<file path="config.mk">
export PLATFORM = asap7
export DESIGN_NAME = reorder_buf
export DESIGN_NICKNAME = d
export VERILOG_FILES = /design/src/rtl/reorder_buf_pkg.sv /design/src/rtl/reorder_buf_rob_id_dec.sv /design/src/rtl/reorder_buf.sv
export SDC_FILE = /design/constraint.sdc
export NUM_CORES = 2
export LEC_CHECK = 0
export BUFFER_PORTS_ARGS = -buffer_cell BUFx2_ASAP7_75t_R
export CAP_MARGIN = 20
export CORE_MARGIN = 1
export CORE_UTILIZATION = 38
export CORNER = TC
export CTS_BUF_LIST = BUFx4_ASAP7_75t_R BUFx8_ASAP7_75t_R
export DETAILED_ROUTE_END_ITERATION = 8
export SLEW_MARGIN = 20
export SYNTH_ARGS = -nofsm -noshare
export SYNTH_HDL_FRONTEND = slang
export SYNTH_SLANG_ARGS = --single-unit
export TNS_END_PERCENT = 30
</file>
<file path="constraint.sdc">
# times in ps, capacitances in fF
create_clock -name clk -period 510 [get_ports clk]
set_input_delay 51 -clock clk [delete_from_list [all_inputs] [get_ports clk]]
set_output_delay 51 -clock clk [all_outputs]
set_load 0.5 [all_outputs]
</file>
<file path="src/rtl/reorder_buf_pkg.sv">
// ----------------------------------------------------------------------------
// reorder_buf_pkg
//  Shared sizing constants, types and helpers for the reorder buffer.
//  ROB ids run 1..ROB_SZ (id = index + 1); id 0 (ROB_ID_NONE) means "no tag".
//  No ports (package).
// ----------------------------------------------------------------------------
package reorder_buf_pkg;

  localparam int ROB_SZ = 16;
  localparam int ROB_AW = 4;
  localparam int CNT_W  = ROB_AW + 1;
  localparam int XLEN   = 32;
  localparam int RD_W   = 5;

  localparam logic [XLEN-1:0] ROB_ID_NONE = '0;
  localparam logic [CNT_W-1:0] ROB_CNT_FULL = CNT_W'(ROB_SZ);

  typedef logic [ROB_AW-1:0] rob_idx_t;

  // Per-entry fields fixed at allocation time.
  typedef struct packed {
    logic [RD_W-1:0] rd;
    logic            is_br;
    logic            is_st;
    logic            pred;
  } rob_meta_t;

  function automatic logic [XLEN-1:0] idx_to_id(input rob_idx_t idx);
    return XLEN'(idx) + XLEN'(1);
  endfunction

endpackage

</file>
<file path="src/rtl/reorder_buf_rob_id_dec.sv">
// ----------------------------------------------------------------------------
// rob_id_dec
//  Converts a 32-bit ROB id into a storage index and flags whether the id
//  names a real entry (1..ROB_SZ). Used for both lookups and both CDBs.
//  Ports:
//    i_id    in   XLEN    ROB id (0 = no tag)
//    o_idx   out  ROB_AW  entry index (id - 1, modulo ROB_SZ)
//    o_valid out  1       id is in 1..ROB_SZ
// ----------------------------------------------------------------------------
module rob_id_dec
  import reorder_buf_pkg::*;
(
  input  logic [XLEN-1:0] i_id,
  output rob_idx_t        o_idx,
  output logic            o_valid
);

  assign o_valid = (i_id != ROB_ID_NONE) && (i_id <= XLEN'(ROB_SZ));
  // Only the low bits matter for the index; out-of-range ids are masked by o_valid.
  assign o_idx   = i_id[ROB_AW-1:0] - ROB_AW'(1);

endmodule

</file>
<file path="src/rtl/reorder_buf.sv">
// ----------------------------------------------------------------------------
// reorder_buf
//  Circular in-order reorder buffer: allocates ids at issue, captures results
//  from the ex/ld CDBs, answers two operand lookups, retires one entry per
//  cycle in order and raises a flush pulse on a mispredicted branch.
//  Optional feature macro: ROB_PERF_CNT_EN (adds commit/flush counters).
//  Ports:
//    clk, rst, rdy                      clock, sync active-high reset, global enable
//    ID_alloc_flag/_rd/_is_br/_is_st/_pred   allocation request and entry fields
//    rob_alloc_id, rob_full             id for next allocation, buffer full
//    rob_id1/2 -> rob_id1/2_rdy/_val    combinational operand lookups
//    ex_cdb_flag/_rob_id/_val/_jump/_target   ALU result broadcast
//    ld_cdb_flag/_rob_id/_val           load result broadcast
//    ROB_cmt_flag/_rd/_rob_id/_val/_is_st     registered commit pulse and fields
//    jump_wrong_stall, jump_wrong_pc    registered mispredict flush pulse + redirect
//    perf_cmt_cnt, perf_flush_cnt       (ROB_PERF_CNT_EN only) event counters
// ----------------------------------------------------------------------------
module reorder_buf
  import reorder_buf_pkg::*;
(
  input  logic            clk,
  input  logic            rst,
  input  logic            rdy,
  input  logic            ID_alloc_flag,
  input  logic [RD_W-1:0] ID_alloc_rd,
  input  logic            ID_alloc_is_br,
  input  logic            ID_alloc_is_st,
  input  logic            ID_alloc_pred,
  output logic [XLEN-1:0] rob_alloc_id,
  output logic            rob_full,
  input  logic [XLEN-1:0] rob_id1,
  input  logic [XLEN-1:0] rob_id2,
  output logic            rob_id1_rdy,
  output logic            rob_id2_rdy,
  output logic [XLEN-1:0] rob_id1_val,
  output logic [XLEN-1:0] rob_id2_val,
  input  logic            ex_cdb_flag,
  input  logic [XLEN-1:0] ex_cdb_rob_id,
  input  logic [XLEN-1:0] ex_cdb_val,
  input  logic            ex_cdb_jump,
  input  logic [XLEN-1:0] ex_cdb_target,
  input  logic            ld_cdb_flag,
  input  logic [XLEN-1:0] ld_cdb_rob_id,
  input  logic [XLEN-1:0] ld_cdb_val,
  output logic            ROB_cmt_flag,
  output logic [RD_W-1:0] ROB_cmt_rd,
  output logic [XLEN-1:0] ROB_cmt_rob_id,
  output logic [XLEN-1:0] ROB_cmt_val,
  output logic            ROB_cmt_is_st,
  output logic            jump_wrong_stall,
  output logic [XLEN-1:0] jump_wrong_pc
`ifdef ROB_PERF_CNT_EN
  ,
  output logic [31:0]     perf_cmt_cnt,
  output logic [31:0]     perf_flush_cnt
`endif
);

  // Entry storage, one array per field.
  logic [ROB_SZ-1:0] r_valid;
  logic [ROB_SZ-1:0] r_ready;
  logic [ROB_SZ-1:0] r_jump;
  rob_meta_t         r_meta   [ROB_SZ];
  logic [XLEN-1:0]   r_val    [ROB_SZ];
  logic [XLEN-1:0]   r_target [ROB_SZ];

  rob_idx_t          r_head;
  rob_idx_t          r_tail;
  logic [CNT_W-1:0]  r_count;

  logic              r_cmt_flag;
  logic [RD_W-1:0]   r_cmt_rd;
  logic [XLEN-1:0]   r_cmt_rob_id;
  logic [XLEN-1:0]   r_cmt_val;
  logic              r_cmt_is_st;
  logic              r_jump_wrong_stall;
  logic [XLEN-1:0]   r_jump_wrong_pc;

  rob_idx_t  w_l1_idx, w_l2_idx, w_ex_idx, w_ld_idx;
  logic      w_l1_ok, w_l2_ok, w_ex_ok, w_ld_ok;
  rob_meta_t w_head_meta;
  logic      w_full, w_commit, w_flush, w_alloc, w_ex_wr, w_ld_wr;

  rob_id_dec u_dec_l1 (.i_id(rob_id1),       .o_idx(w_l1_idx), .o_valid(w_l1_ok));
  rob_id_dec u_dec_l2 (.i_id(rob_id2),       .o_idx(w_l2_idx), .o_valid(w_l2_ok));
  rob_id_dec u_dec_ex (.i_id(ex_cdb_rob_id), .o_idx(w_ex_idx), .o_valid(w_ex_ok));
  rob_id_dec u_dec_ld (.i_id(ld_cdb_rob_id), .o_idx(w_ld_idx), .o_valid(w_ld_ok));

  assign w_head_meta = r_meta[r_head];
  assign w_full      = (r_count == ROB_CNT_FULL);
  assign w_commit    = rdy && r_valid[r_head] && r_ready[r_head];
  assign w_flush     = w_commit && w_head_meta.is_br && (r_jump[r_head] != w_head_meta.pred);
  // Full status uses the pre-edge count, so a slot freed by this cycle's commit is not reused yet.
  assign w_alloc     = rdy && ID_alloc_flag && !w_full && !w_flush;
  // Results for stale or unallocated ids are dropped; a flush discards everything in flight.
  assign w_ex_wr     = rdy && ex_cdb_flag && w_ex_ok && r_valid[w_ex_idx] && !w_flush;
  assign w_ld_wr     = rdy && ld_cdb_flag && w_ld_ok && r_valid[w_ld_idx] && !w_flush;

  // Control state: pointers, count, valid/ready bits and registered outputs.
  // NOTE: sequential state uses non-blocking assignments so every register samples pre-edge values.
  always_ff @(posedge clk) begin
    if (rst) begin
      r_valid            <= '0;
      r_ready            <= '0;
      r_head             <= '0;
      r_tail             <= '0;
      r_count            <= '0;
      r_cmt_flag         <= 1'b0;
      r_cmt_rd           <= '0;
      r_cmt_rob_id       <= '0;
      r_cmt_val          <= '0;
      r_cmt_is_st        <= 1'b0;
      r_jump_wrong_stall <= 1'b0;
      r_jump_wrong_pc    <= '0;
    end else if (!rdy) begin
      r_cmt_flag         <= 1'b0;
      r_jump_wrong_stall <= 1'b0;
    end else begin
      r_cmt_flag         <= w_commit;
      r_jump_wrong_stall <= w_flush;
      if (w_commit) begin
        r_cmt_rd     <= w_head_meta.rd;
        r_cmt_rob_id <= idx_to_id(r_head);
        r_cmt_val    <= r_val[r_head];
        r_cmt_is_st  <= w_head_meta.is_st;
      end
      if (w_flush) begin
        r_jump_wrong_pc <= r_target[r_head];
        r_valid         <= '0;
        r_head          <= '0;
        r_tail          <= '0;
        r_count         <= '0;
      end else begin
        if (w_commit) begin
          r_valid[r_head] <= 1'b0;
          r_head          <= r_head + ROB_AW'(1);
        end
        if (w_alloc) begin
          r_valid[r_tail] <= 1'b1;
          r_ready[r_tail] <= 1'b0;
          r_tail          <= r_tail + ROB_AW'(1);
        end
        if (w_ld_wr) r_ready[w_ld_idx] <= 1'b1;
        if (w_ex_wr) r_ready[w_ex_idx] <= 1'b1;
        unique case ({w_alloc, w_commit})
          2'b10:   r_count <= r_count + CNT_W'(1);
          2'b01:   r_count <= r_count - CNT_W'(1);
          default: r_count <= r_count;
        endcase
      end
    end
  end

  // Payload storage.
  // NOTE: payload arrays carry no reset; an entry is only read once its valid/ready bits say it was written.
  always_ff @(posedge clk) begin
    if (w_alloc) begin
      r_meta[r_tail] <= '{rd: ID_alloc_rd, is_br: ID_alloc_is_br,
                          is_st: ID_alloc_is_st, pred: ID_alloc_pred};
      r_jump[r_tail] <= 1'b0;
    end
    if (w_ld_wr) r_val[w_ld_idx] <= ld_cdb_val;
    // ex is written after ld so it wins when both target the same entry.
    if (w_ex_wr) begin
      r_val[w_ex_idx] <= ex_cdb_val;
      if (r_meta[w_ex_idx].is_br) begin
        r_jump[w_ex_idx]   <= ex_cdb_jump;
        r_target[w_ex_idx] <= ex_cdb_target;
      end
    end
  end

  // Lookups see only settled entries; same-cycle CDB bypass lives in the register file.
  assign rob_id1_rdy = w_l1_ok && r_valid[w_l1_idx] && r_ready[w_l1_idx];
  assign rob_id2_rdy = w_l2_ok && r_valid[w_l2_idx] && r_ready[w_l2_idx];
  assign rob_id1_val = rob_id1_rdy ? r_val[w_l1_idx] : '0;
  assign rob_id2_val = rob_id2_rdy ? r_val[w_l2_idx] : '0;

  assign rob_alloc_id     = idx_to_id(r_tail);
  assign rob_full         = w_full;
  assign ROB_cmt_flag     = r_cmt_flag;
  assign ROB_cmt_rd       = r_cmt_rd;
  assign ROB_cmt_rob_id   = r_cmt_rob_id;
  assign ROB_cmt_val      = r_cmt_val;
  assign ROB_cmt_is_st    = r_cmt_is_st;
  assign jump_wrong_stall = r_jump_wrong_stall;
  assign jump_wrong_pc    = r_jump_wrong_pc;

`ifdef ROB_PERF_CNT_EN
  logic [31:0] r_perf_cmt_cnt;
  logic [31:0] r_perf_flush_cnt;

  // Free-running event counters; they wrap and are cleared only by reset.
  always_ff @(posedge clk) begin
    if (rst) begin
      r_perf_cmt_cnt   <= '0;
      r_perf_flush_cnt <= '0;
    end else begin
      if (w_commit) r_perf_cmt_cnt   <= r_perf_cmt_cnt + 32'd1;
      if (w_flush)  r_perf_flush_cnt <= r_perf_flush_cnt + 32'd1;
    end
  end

  assign perf_cmt_cnt   = r_perf_cmt_cnt;
  assign perf_flush_cnt = r_perf_flush_cnt;
`endif

endmodule
</file>
==> metrics <==
Placed Cells 10800; share of layout cells above drive strength 1 0.435; cell taking the most area after synthesis DFFHQNx1; Hold EP r_val[10][19]; Detailed Routing Iterations Pass 1 6; Final period util 1.05; Peak VDD IR 2.45 mV; Seq cells post-synth 1294; Internal roughly 4.9 mW; Via density about 9; first-pass GRT wire length 58100 um; most frequent cell after synthesis NAND2x1; global route overflow 0; vias in the first global route 87200; largest net degree at the start of global routing 175; Final HPWL DP approximately 27000 um; Net Sw Frac 0.244; post-synth top area share 0.314; Num Clock Sinks 1294; M3 wire len 19600 um; pwr dens approximately 5000 nW/um2; Hold Path Depth 5; max cap viols 0; Detail Route Antenna Nets 0; worst-skew pair later-pin latency 133 ps; core area 3140 um2; Slew headroom -0.0824; fin area 1300 um2; Layout Cells excl Fill 11500; critical path launch point r_valid[11]; Commonest cells post-synth NAND2x1, OA21x2, DFFHQNx1; Routed WL 42600 um; Worst-path clk slew 15 ps; setup TNS -1174 ps; Inserted Clock Buffers between 150 and 200; post-layout minimum cycle time between 500 and 600 ps; Pins Over Slew Limit 16; Via Count 104000; WS Path Type flop to output port; Flop pwr share 0.473; Die Y about 58 um; area post-placement 1220 um2; synthesized area 1200 um2; layout overhead on the synthesized area 8.34%; Avg Inst Size Synth ~0.11 um2; worst min-delay path class input pin to flop; RR Endpoint jump_wrong_pc[26]; final worst slack -26.5 ps; Post-synth ARST share 0; Psw 1.59 mW; Worst R2R Path Depth 9; CTS max path bufs 4; final setup skew 14.0 ps; largest cells by area after synthesis DFFHQNx1, NAND2x1, OA21x2; RSZ-0062 raised after global routing true; failing checks slew limit, setup timing; M4 routed WL 6730 um; Synth Flop Type DFFHQNx1; Starting Density 0.383; CTS root buf BUFx8; Worst EP arrival about 500 ps; sequential element share of the synthesized area 0.314; Worst R2R Setup Slack -25 ps; worst r2r src r_head[1]; CP Capture Type output port; final routed DRC violation total 0; Leakage Power approximately 1500 nW; crit path launch type flop; Yosys warnings 1; Die W 58.2 um; H-tree Lvls 4; Setup-failing EPs final 204; Crit Path Max Fanout 5; IO Pins 442; Slew @ Worst Pin 346 ps; DR iter-0 viols 2320; Die ar. 3390 um2; Nets 11000; fmax 1860 MHz; n_diodes 0; Port-buffer cells 387; wire length on M2 14500 um; cell row count 207; Clock power frac 0.426; Synth Instances around 10000; CTS tree built; routability cong. 0.625; outcome complete, but fails checks; wire per inst roughly 3.7 um; library cells used by synthesis 38; Comb power frac 0.101; gr usage total 0.142; Critical Path RT 459 ps; worst min-delay path startpoint ex_cdb_val[19]; Final Hold Vio Count 0
[through the flow]
step	setup slack [ps]	power [mW]	utilization	hold WS, ps
after floorplan	-5.34	3.62	-	51.1
after global placement	-6.84	3.75	0.387	53.4
after detailed placement	-12.1	3.75	0.387	53.6
after CTS	-30.4	6.48	0.410	0.0134
after global routing	-39.4	6.63	0.415	6.89
final	-26.5	6.50	0.415	17.8
[worst max-delay path by stage]
stage / endpoint / slack [ps]
5_1_grt: rob_id2_val[28] / -39
3_3_place_gp: r_target[0][5] / -7
6_report: rob_id2_val[26] / -27
2_1_floorplan: r_count[2] / -5
3_5_place_dp: r_target[0][0] / -12
4_1_cts: rob_id2_val[31] / -30
[flip-flops by register name, summed over array words and instances, names as in the netlist, named ones only]
signal,cells
r_tail,4
jump_wrong_pc,32
r_valid,16
ROB_cmt_is_st,1
jump_wrong_stall,1
r_jump,16
ROB_cmt_val,32
r_ready,16
r_count,5
r_meta,128
r_target,512
r_head,4
ROB_cmt_rd,5
r_val,512
ROB_cmt_rob_id,5
ROB_cmt_flag,1
[power groups by stage]
stage | logic (mW) | clock network, mW | registers, mW
after floorplan | 0.459 | 0 | 3.17
after global placement | 0.583 | 0 | 3.17
after detailed placement | 0.586 | 0 | 3.17
after CTS | 0.637 | 2.77 | 3.08
after global routing | 0.673 | 2.88 | 3.07
final | 0.659 | 2.77 | 3.07
[area by class of cell]
type | instances | area, um2
Multi-Input combinational cell | 7223 | 706
Clock buffer | 262 | 41.7
Tap cell | 623 | 18.2
Fill cell | 15400 | 1840
Tie cell | 54 | 2.36
Clock inverter | 37 | 2.97
Sequential cell | 1294 | 377
Inverter | 868 | 38.2
Timing Repair Buffer | 1155 | 114
[layer usage]
layer / vias up / part of all wire / GRT usage
M1: 36100 / - / -
M2: 57300 / 0.34 / 0.318
M3: 9356 / 0.46 / 0.278
M4: 1193 / 0.16 / 0.0594
M5: 31 / 0.041 / 0.0369
M6: 2 / 0.0021 / 0.00251
M7: - / 0 / 0
[cells in the final DEF, fill, tap and decap left out, drive strengths merged, types with 70 or more instances in the layout]
master     n
OR2      403
BUF     1417
AND2     180
INV      903
OA21    1379
AO21     842
NAND2   1863
NOR2     243
OR4       70
OR3      560
AND3     236
DFFHQN  1294
OA211   1178
[critical path, cell delays in order (launching register included)]
cell	delay (ps)
DFFHQNx1	61
INVx1	18
BUFx3	26
AO222x2	43
AND3x1	17
OR3x1	27
OA211x2	43
BUFx12f	23
BUFx12f	27
OA21x2	29
BUFx3	26
[cells by family (layout without fill, tap and decap cells)]
family | Yosys count | count (layout) | synth area share
and+or+nand+nor | 3663 | 3663 | 0.270
AOI/OAI and AO/OA | 3536 | 3536 | 0.314
other | 1 | 54 | 0.0000364
xor gates and xnor gates | 22 | 22 | 0.00294
adders and majority gates | 2 | 2 | 0.000340
DFF | 1294 | 1294 | 0.314
buffers and inverters | 1949 | 2322 | 0.0988
[what timing repair did]
action                                  4_1_cts  5_1_grt
hold endpoints to repair                   1201        0
hold buffers                                316        0
endpoints found under the setup margin      261      483
pin swaps                                     2       53
setup buffers                                13       17
cloned                                        2       22
gates resized for setup                      56      165
Power figures use the tool's default switching activity.
